--- config.mk ---
export PLATFORM = ihp-sg13g2
export DESIGN_NAME = fetch_prefetch_unit
export DESIGN_NICKNAME = d
export VERILOG_FILES = /design/src/rtl/fetch_prefetch_unit.sv
export SDC_FILE = /design/constraint.sdc
export NUM_CORES = 1
export LEC_CHECK = 0
export ABC_AREA = 1
export BUFFER_PORTS_ARGS = -buffer_cell sg13g2_buf_2
export CORE_MARGIN = 17
export CORE_UTILIZATION = 64
export CTS_BUF_LIST = sg13g2_buf_4
export CTS_CLUSTER_SIZE = 4
export DETAILED_ROUTE_END_ITERATION = 10
export PLACE_DENSITY = 0.93
export REMOVE_ABC_BUFFERS = 1
export SYNTH_ARGS = -nofsm -noshare
export SYNTH_HDL_FRONTEND = slang
export SYNTH_SLANG_ARGS = --single-unit
export TNS_END_PERCENT = 50
--- constraint.sdc ---
create_clock -name clk -period 4.9 [get_ports clk]
set_input_delay 0.735 -clock clk [delete_from_list [all_inputs] [get_ports clk]]
set_output_delay 0.735 -clock clk [all_outputs]
set_load 0.01 [all_outputs]
--- src/rtl/fetch_prefetch_unit.sv ---
// fetch_prefetch_unit: request/ack instruction fetcher with a {pc,inst} prefetch FIFO.
module fetch_prefetch_unit #(
  parameter int          DEPTH    = 4,
  parameter logic [31:0] RESET_PC = 32'h0000_0000
) (
  input  logic        clk,
  input  logic        reset,
  output logic        mem_req,
  output logic [31:0] mem_addr,
  input  logic        mem_ack,
  input  logic [31:0] mem_rdata,
  output logic        inst_valid,
  output logic [31:0] inst,
  output logic [31:0] inst_pc,
  input  logic        inst_ready,
  input  logic        redirect,
  input  logic [31:0] redirect_pc,
  output logic        misalign_err
);
  localparam int AW = $clog2(DEPTH);
  localparam logic [AW:0] FULL = (AW+1)'(DEPTH);
  typedef enum logic {FETCH, DRAIN} state_t;
  state_t state, state_nxt;
  logic [31:0] fetch_pc, drain_addr;
  logic [31:0] pc_mem [DEPTH];
  logic [31:0] inst_mem [DEPTH];
  logic [AW-1:0] rd_ptr, wr_ptr;
  logic [AW:0] count;
  logic pending, ack, stall, push, pop;
  assign ack        = mem_req & mem_ack;
  assign stall      = mem_req & ~mem_ack;
  assign push       = ack & ~redirect & (state == FETCH);
  assign pop        = inst_valid & inst_ready;
  assign inst_valid = count != '0;
  assign inst       = inst_mem[rd_ptr];
  assign inst_pc    = pc_mem[rd_ptr];
  always_ff @(posedge clk)
    if (reset) state <= FETCH;
    else       state <= state_nxt;
  // A stalled request cannot be withdrawn, so a redirect during it waits out the stale ack.
  always_comb
    state_nxt = redirect ? (stall ? DRAIN : FETCH) : (state == DRAIN && ack) ? FETCH : state;
  always_comb begin
    mem_req  = ~reset & ((state == DRAIN) | pending | (count < FULL));
    mem_addr = (state == DRAIN) ? drain_addr : fetch_pc;
  end
  always_ff @(posedge clk) begin
    if (reset) begin
      fetch_pc     <= RESET_PC;
      drain_addr   <= RESET_PC;
      pending      <= 1'b0;
      rd_ptr       <= '0;
      wr_ptr       <= '0;
      count        <= '0;
      misalign_err <= 1'b0;
      for (int i = 0; i < DEPTH; i++) begin
        pc_mem[i]   <= '0;
        inst_mem[i] <= '0;
      end
    end else begin
      pending      <= stall;
      misalign_err <= misalign_err | (redirect & |redirect_pc[1:0]);
      if (redirect) begin
        fetch_pc   <= {redirect_pc[31:2], 2'b00};
        drain_addr <= mem_addr;
        rd_ptr     <= '0;
        wr_ptr     <= '0;
        count      <= '0;
      end else begin
        if (push) begin
          pc_mem[wr_ptr]   <= fetch_pc;
          inst_mem[wr_ptr] <= mem_rdata;
          wr_ptr           <= wr_ptr + 1'b1;
          fetch_pc         <= fetch_pc + 32'd4;
        end
        if (pop) rd_ptr <= rd_ptr + 1'b1;
        count <= count + (AW+1)'(push) - (AW+1)'(pop);
      end
    end
  end
endmodule

==> results.yml, run 1 <==
status:
  status: "finished with violations"
  violations: "max-fanout violations"
setup_path:
  reg2regPathDepth: 17
  crit_required_ns: 5.22
  timing.rr.start: "fetch_pc[5]"
  arrival_ns: 3.43
  critPathLaunch: "fetch_pc[5]"
  crit_path_end_kind: "flop"
  r2r_end: "fetch_pc[31]"
  cp_max_fo: 8
  reg2reg_slack_ns: 1.79
  crit_path_end: "fetch_pc[31]"
  start_kind: "flop"
  path_class: "reg -> reg"
global_routing:
  grt_overflow_total: 0
  grt_pass1_wl_um: 98300
  grt_antenna_before_repair: 0
  grt_pass1_vias: 14100
  grt_max_degree: 17
  grt_usage_pct: 14.4
floorplanning:
  std_cell_rows: 53
  n_tap_cell: 0
  die_h_um: 240
  start_util_pct: 65.9
  die-area_sq_um: 57400
  die_w_um: 240
  coreArea_sq_um: 41100
  pin_count: 168
placement:
  hpwl_um: 46200
  gp_congestion: 0.529
  portBuffers: 165
flow_run:
  cap_viol_max_count: 0
synth:
  synth.avg_cell_area_sq_um: 15.9
  synth.distinct_cells: 25
  ys_seq_area_share_pct: 58.3
  yosys-top-cells-area: "dfrbpq_1, nand2_1, o21ai_1"
  yosysWarnings: 1
  netlist.area_leader.share_pct: 58.3
  synth_top_area_cell: "dfrbpq_1"
  netlist_area_sq_um: 27100
  ys_ff_latch: 322
  synth_cells: 1703
cts:
  root_buffer: "buf_4"
  cts_setup_buffers: 0
  clockBufferDepth: 3
  clock_sinks: 322
  cts_tree: "done"
  cts_resized: 0
  cts_inserted_buffers: 98
  clkLatencyLatePin_ns: 0.45
  hold_buffers: 0
  cts_max_level: 4
  clk_pin_slew_ns: 0.04
hold_path:
  hold_class: "reg -> reg"
pwr:
  totalPowerFinal_uw: 5480
  power-per-cell-area_nw_per_um2: 167
  cellLeakagePower_uw: 0.716
  ir_drop_mv: 3.10
detailed_routing:
  postRouteAntennaNets: 0
  drt_iter0_markers: 1300
  firstDrtPassIters: 5
  via_per_inst: 6.18
  drt-wirelength-per-cell_um: 26.8
  postRouteWirelength_um: 63100
  vias: 14500
  drc: 0
sta:
  rsz0062_at_grt: "no"
  setup_viol: 0
  fin_skew_ns: 0.0200
  fin_crit_sh_pct: 63.4
  tns_ns: 0
  relSlewSlack_pct: 84.0
  fin_crit_ns: 3.11
  fmax_mhz: 322
  drv_fanout: 1
  finalHoldViolCount: 0
  slew_violations: 0
  tightest_slew_ns: 0.401
  whs_ns: 0.287
cells_and_area:
  final_util_pct: 80.1
  drive_gt1_share_pct: 12.4
  layout_commonest_cell: "nand2_1"
  n_antenna_cell: 0
  syn2layout_area_growth_pct: 21.6
  final_cell_mix: "nand2_1, dfrbpq_1, tiehi"
  fin_nets: 2407
metrics by stage:
stage	cells	instance area, sq um	setup slack, ns
finish	2352	32900	1.79
global route	2352	32900	1.53
CTS	2352	32900	1.88
detailed placement	2238	31200	2.01
global placement	2238	31200	2.23
floorplan	1900	28500	1.05
state kept, by name (all words and copies together) (netlist names), 2 cells and up, named ones only:
| register | cells |
|---|---|
| fetch_pc | 30 |
| rd_ptr | 2 |
| drain_addr | 32 |
| inst_mem | 128 |
| wr_ptr | 2 |
| count | 3 |
| pc_mem | 120 |
layout make-up:
class,count,area [sq um]
sequential,322,15800
multi-input combinational,1126,9650
fill,1556,8180
timing repair buffer,338,2750
tie,324,2350
clock buffer,113,1640
inverter,128,709
clock inverter,1,7.26
kinds of logic after synthesis:
group	count (synthesis)	share of synthesized area, %
buf+inv	253	5.98
flops	322	58.3
simple gates	528	14.8
xor+xnor	7	0.376
other cells	2	0.0537
compound gates	591	20.5
power breakdown:
part           total, uW  switching (uW)  internal [uW]
clock network       1540             699            838
registers           3650            25.0           3620
logic                294             209           84.8
total               5480             932           4540
cell usage after synthesis:
| cell type | count |
|---|---|
| nand2_1 | 443 |
| a21oi_1 | 185 |
| buf_1 | 125 |
| nand2_2 | 2 |
| nand3_1 | 25 |
| nor2_1 | 29 |
| nand4_1 | 4 |
| and2_1 | 2 |
| a21oi_2 | 1 |
| o21ai_1 | 315 |
| a22oi_1 | 86 |
| dfrbpq_1 | 322 |
| a221oi_1 | 4 |
| inv_4 | 2 |
| tielo | 1 |
| inv_1 | 125 |
| inv_2 | 1 |
| nor3_1 | 12 |
| nor2b_1 | 2 |
| and3_1 | 2 |
| xnor2_1 | 6 |
| nor3_2 | 6 |
| xor2_1 | 1 |
| tiehi | 1 |
| nand3b_1 | 1 |
metal layers:
layer	GRT usage, %	vias up	share of wire, %	wire length, um
Metal5	0	-	0.067	42
Metal3	20.7	932	41	25800
Metal1	-	6946	-	-
Metal2	37.6	6653	50	31600
Metal4	1.17	14	9.0	5680
worst min-delay path by stage:
| stage | from | to | cells after the start |
|---|---|---|---|
| after floorplan | drain_addr[0] | drain_addr[0] | 1 |
| after global placement | drain_addr[1] | drain_addr[1] | 1 |
| after detailed placement | drain_addr[0] | drain_addr[0] | 1 |
| after CTS | drain_addr[0] | drain_addr[0] | 1 |
| after global routing | drain_addr[3] | drain_addr[3] | 2 |
| final | drain_addr[19] | drain_addr[19] | 2 |
critical path, stage by stage, from the launching register on:
cell,delay (ns)
dfrbpq_1,0.24
inv_4,0.07
nor3_2,0.15
nand4_1,0.25
nor3_2,0.14
nand4_1,0.34
nor3_2,0.18
nand4_1,0.31
nor3_2,0.20
nand4_1,0.26
nor3_2,0.15
nand3_1,0.20
nor3_2,0.17
nand2_2,0.08
nand2_1,0.05
nand3_1,0.07
nand2_1,0.05
a21oi_2,0.05
(Power assumes the default switching activity.)
==> run 2: changes to the inputs <==
--- a/config.mk
+++ b/config.mk
@@ -5,14 +5,14 @@
 export SDC_FILE = /design/constraint.sdc
 export NUM_CORES = 1
 export LEC_CHECK = 0
-export ABC_AREA = 1
+export ABC_AREA = 0
 export BUFFER_PORTS_ARGS = -buffer_cell sg13g2_buf_2
 export CORE_MARGIN = 17
-export CORE_UTILIZATION = 64
+export CORE_UTILIZATION = 60
 export CTS_BUF_LIST = sg13g2_buf_4
 export CTS_CLUSTER_SIZE = 4
 export DETAILED_ROUTE_END_ITERATION = 10
-export PLACE_DENSITY = 0.93
+export PLACE_DENSITY = 0.87
 export REMOVE_ABC_BUFFERS = 1
 export SYNTH_ARGS = -nofsm -noshare
 export SYNTH_HDL_FRONTEND = slang
==> constraint.sdc (replaced) <==
create_clock -name clk -period 3.19 [get_ports clk]
set_input_delay 0.4785 -clock clk [delete_from_list [all_inputs] [get_ports clk]]
set_output_delay 0.4785 -clock clk [all_outputs]
set_load 0.01 [all_outputs]
==> run 2 against run 1 <==
Compared with the run above: largest power group unchanged; synthesized area rose by 10%; sequential power grew 53%; setup slack lost 1.0 ns; the flow still finishes with violations (max-fanout violations).
==> results.yml, run 2 <==
status:
  status: "finished with violations"
  violations: "max-fanout violations"
cells_and_area:
  fill_cells: 2218
  n_antenna_cell: 0
  multi_input_area_sq_um: 11800
  top_regs: "inst_mem (128), pc_mem (120), drain_addr (32)"
  syn2layout_area_growth_pct: 16.6
  drive_gt1_share_pct: 13.5
  regArea_sq_um: 15800
  top_register: "inst_mem"
  final_cell_mix: "nand2_1, dfrbpq_1, tiehi"
  layout_commonest_cell: "nand2_1"
  fin_nets: 2365
  largest_reg_flops: 128
  instances_no_fill: 2310
global_routing:
  grt_antenna_before_repair: 0
  grt_overflow_total: 0
  grt_pass1_vias: 13600
  grt_pass1_wl_um: 92800
  grt_max_degree: 17
  grt_usage_pct: 11.7
cts:
  cts_tree: "done"
  cts_max_level: 4
  root_buffer: "buf_4"
  cts_inserted_buffers: 98
  clock_sinks: 322
  cts_setup_buffers: 0
  clockBufferDepth: 3
  clk_pin_slew_ns: 0.04
  clkLatencyLatePin_ns: 0.43
  hold_buffers: 0
  cts_resized: 0
setup_path:
  timing.rr.start: "count[2]"
  path_class: "reg -> out"
  reg2reg_slack_ns: 0.89
  cp_max_fo: 7
  arrival_ns: 1.93
  crit_path_end_kind: "output pin"
  reg2regPathDepth: 7
  r2r_end: "pc_mem[3][11]"
  start_kind: "flop"
  crit_required_ns: 2.71
flow_run:
  cap_viol_max_count: 0
synth:
  yosysMostFrequentCell: "nand2_1"
  yosysWarnings: 1
  synth.avg_cell_area_sq_um: 17.9
  ys_ff_latch: 322
  netlist_area_sq_um: 29800
  synth_cells: 1666
  synth.distinct_cells: 36
  synth_top_area_cell: "dfrbpq_1"
  synth_commonest_cells: "nand2_1, dfrbpq_1, o21ai_1, buf_1, mux4_1"
  yosys-top-cells-area: "dfrbpq_1, nand2_1, o21ai_1"
  netlist.area_leader.share_pct: 52.9
  ys_seq_area_share_pct: 52.9
  synth_flop_cell: "dfrbpq_1"
floorplanning:
  std_cell_rows: 58
  coreArea_sq_um: 48700
  die_w_um: 257
  die_h_um: 257
  start_util_pct: 61.2
  pin_count: 168
  n_tap_cell: 0
  die-area_sq_um: 66000
detailed_routing:
  drt-wirelength-per-cell_um: 25.7
  via_per_inst: 5.77
  postRouteWirelength_um: 59500
  firstDrtPassIters: 5
  postRouteAntennaNets: 0
  drt_iter0_markers: 859
  vias: 13300
  drc: 0
pwr:
  cellLeakagePower_uw: 1.04
  totalPowerFinal_uw: 8370
  power-per-cell-area_nw_per_um2: 241
  ir_drop_mv: 5.15
sta:
  setup_ws_ns: 0.786
  relSlewSlack_pct: 62.6
  tightest_slew_ns: 0.938
  fmax_mhz: 416
  fin_crit_ns: 2.40
  finalHoldViolCount: 0
  drv_fanout: 1
  fin_skew_ns: 0.0166
  setup_viol: 0
  fin_crit_sh_pct: 75.4
  whs_ns: 0.210
  slew_violations: 0
  rsz0062_at_grt: "no"
  tns_ns: 0
placement:
  pre_cts_slack_ns: 0.601
  place_inst: 2196
  portBuffers: 165
  gp_congestion: 0.533
  hpwl_um: 45000
hold_path:
  min_from: "mem_ack"
  hold_class: "in -> reg"
  hold_depth: 2
  hold_path_end: "state"
==> run 2: worst max path at each step <==
| stage | to | cells after the start |
|---|---|---|
| floorplan | inst_mem[0][0] | 5 |
| global placement | pc_mem[3][15] | 8 |
| detailed placement | inst_mem[2][4] | 9 |
| CTS | inst_pc[2] | 4 |
| global route | inst_pc[4] | 4 |
| finish | inst_pc[4] | 4 |
==> run 2: worst max-delay path, cell delays in order (launching register included) <==
cell and delay, ns:
dfrbpq_1 0.37, buf_1 0.33, buf_1 0.36, mux4_1 0.34, buf_2 0.10
==> run 2: area by class of cell <==
cell class / count / share of cell area [%]
sequential: 322 / 45.4
timing repair buffer: 378 / 9.02
clock inverter: 1 / 0.0209
clock buffer: 113 / 4.72
multi-input combinational: 1157 / 33.9
tie: 324 / 6.76
inverter: 15 / 0.245
==> run 2: cell families after synthesis <==
family | Yosys count | synth area share (%)
flops | 322 | 52.9
compound gates | 335 | 10.3
xor+xnor | 21 | 1.02
simple gates | 709 | 18.4
buf+inv | 185 | 7.55
mux | 92 | 9.75
other cells | 2 | 0.0487
==> run 2: through the flow <==
stage / util (%) / cell area (sq um)
global route: 71.4 / 34800
global placement: 68.0 / 33100
finish: 71.4 / 34800
detailed placement: 68.0 / 33100
CTS: 71.4 / 34800
floorplan: - / 30000
==> run 2: power by group <==
part	internal, uW	total (uW)	switching, uW
logic	160	429	269
clock network	1290	2360	1070
registers	5550	5580	36.8
==> run 2: metal layers <==
metal | GRT usage (%) | routed length, um
Metal5 | 0 | 4
Metal4 | 0.216 | 2400
Metal3 | 18.0 | 25400
Metal2 | 30.0 | 31600
==> run 3: changes to the inputs <==
==> constraint.sdc (replaced) <==
create_clock -name clk -period 2.3 [get_ports clk]
set_input_delay 0.345 -clock clk [delete_from_list [all_inputs] [get_ports clk]]
set_output_delay 0.345 -clock clk [all_outputs]
set_load 0.01 [all_outputs]
==> run 3 against run 2 <==
Compared with the run above: the flow still finishes with violations (max-fanout violations); setup slack worse by 0.61 ns; final cell count up 0.74%; clock skew up 0.0074 ns; sequential share of layout area down 0.071 points; core utilization up 0.11 points; power up 38%; clock power up 36%; wire length down 1.1%; largest cell class unchanged.
==> results.yml, run 3 (same netlist as run 2, synthesis figures left out) <==
status:
  status: "finished with violations"
  violations: "max-fanout violations"
cts:
  cts_tree: "done"
  clock_sinks: 322
  cts_max_level: 4
  cts_inserted_buffers: 98
  clkLatencyLatePin_ns: 0.43
  hold_buffers: 0
  root_buffer: "buf_4"
  cts_resized: 0
  clk_pin_slew_ns: 0.04
  clockBufferDepth: 3
  cts_setup_buffers: 0
floorplanning:
  pin_count: 168
  std_cell_rows: 58
  coreArea_sq_um: 48700
  n_tap_cell: 0
  die_h_um: 257
  die-area_sq_um: 66000
  die_w_um: 257
  start_util_pct: 61.2
setup_path:
  timing.rr.start: "count[2]"
  cp_slowest_stage_delay_ns: 0.41
  arrival_ns: 1.78
  start_kind: "flop"
  cp_max_fo: 8
  r2r_end: "inst_mem[1][13]"
  cp_slowest_cell: "dfrbpq_1"
  path_class: "reg -> out"
  reg2regPathDepth: 8
  crit_path_end_kind: "output pin"
  crit_path_cell_trace: "buf_4 > buf_1 > mux4_1 > buf_2"
  crit_required_ns: 1.96
  reg2reg_slack_ns: 0.58
cells_and_area:
  fin_nets: 2382
  largest_reg_flops: 128
  multi_input_area_sq_um: 11800
  final_cell_mix: "nand2_1, dfrbpq_1, tiehi"
  instances_no_fill: 2327
  regArea_sq_um: 15800
  fill_cells: 2204
  drive_gt1_share_pct: 12.8
  syn2layout_area_growth_pct: 16.8
  fin_area_sq_um: 34800
  n_antenna_cell: 0
  top_register: "inst_mem"
  layout_commonest_cell: "nand2_1"
  top_regs: "inst_mem (128), pc_mem (120), drain_addr (32)"
global_routing:
  grt_pass1_wl_um: 92300
  grt_max_degree: 17
  use_metal2_pct: 29.4
  grt_overflow_total: 0
  grt_usage_pct: 11.7
  busiest_layer: "Metal2"
  grt_util_metal3_pct: 18.1
  grt_use_metal4_pct: 0.262
  grt_antenna_before_repair: 0
  grt_pass1_vias: 13800
placement:
  portBuffers: 165
  gp_congestion: 0.534
  hpwl_um: 45300
  place_inst: 2213
  placed_area_sq_um: 33200
detailed_routing:
  postRouteWirelength_um: 58800
  postRouteAntennaNets: 0
  drt_iter0_markers: 859
  firstDrtPassIters: 5
  via_per_inst: 5.75
  drt-wirelength-per-cell_um: 25.3
  vias: 13400
  drc: 0
sta:
  drv_fanout: 1
  relSlewSlack_pct: 81.5
  fin_skew_ns: 0.0240
  fin_crit_ns: 2.13
  slew_violations: 0
  setup_viol: 0
  tightest_slew_ns: 0.463
  finalHoldViolCount: 0
  fin_crit_sh_pct: 92.6
  rsz0062_at_grt: "no"
  fmax_mhz: 470
hold_path:
  hold_class: "in -> reg"
  min_from: "mem_ack"
  hold_path_end: "state"
  hold_depth: 2
pwr:
  cellLeakagePower_uw: 1.04
  ir_drop_mv: 6.95
  power-per-cell-area_nw_per_um2: 332
flow_run:
  cap_viol_max_count: 0
[run 3: worst max-delay path by stage]
stage	startpoint	to	slack, ns	depth (start not counted)
after floorplan	reset	inst_mem[0][0]	-4.25	5
after CTS	flop	inst_pc[23]	0.14	4
after detailed placement	mem_ack	inst_mem[1][13]	0.39	9
after global routing	flop	inst_pc[23]	0.05	4
after global placement	mem_ack	inst_mem[1][11]	0.50	9
final	flop	inst_pc[23]	0.17	4
[run 3: stage by stage]
stage           TNS, ns  power, uW  setup slack, ns  hold WS [ns]  util (%)
3_3_place_gp          0       8390            0.496         0.265      68.1
6_report              0      11600            0.171        0.0774      71.5
3_5_place_dp          0       8400            0.391         0.266      68.1
4_1_cts               0      11600            0.141        0.0444      71.5
5_1_grt               0      11900           0.0465        0.0107      71.5
2_1_floorplan  -1104.88       8130            -4.25         0.253         -
[run 3: layout make-up]
class	count	area share (%)
Tie cell	324	6.75
Timing Repair Buffer	395	9.16
Sequential cell	322	45.3
Inverter	15	0.245
Clock inverter	1	0.0208
Multi-Input combinational cell	1157	33.8
Clock buffer	113	4.71
[run 3: report_power, final]
group | total (uW) | internal, uW | switching (uW)
clock network | 3220 | 1790 | 1440
logic | 598 | 222 | 375
registers | 7740 | 7690 | 49.5
[run 3: worst max-delay path, delay by kind of cell (launching register included)]
kind     cells  cell delay (ns)
buf+inv      3             0.62
mux          1             0.32
flops        1             0.41
[run 3: per-layer routing]
| metal | up-vias | wire length (um) | share of wire, % |
|---|---|---|---|
| Metal5 | - | 11 | 0.019 |
| Metal4 | 4 | 2410 | 4.1 |
| Metal3 | 355 | 25200 | 43 |
| Metal2 | 6097 | 31200 | 53 |
| Metal1 | 6918 | - | - |
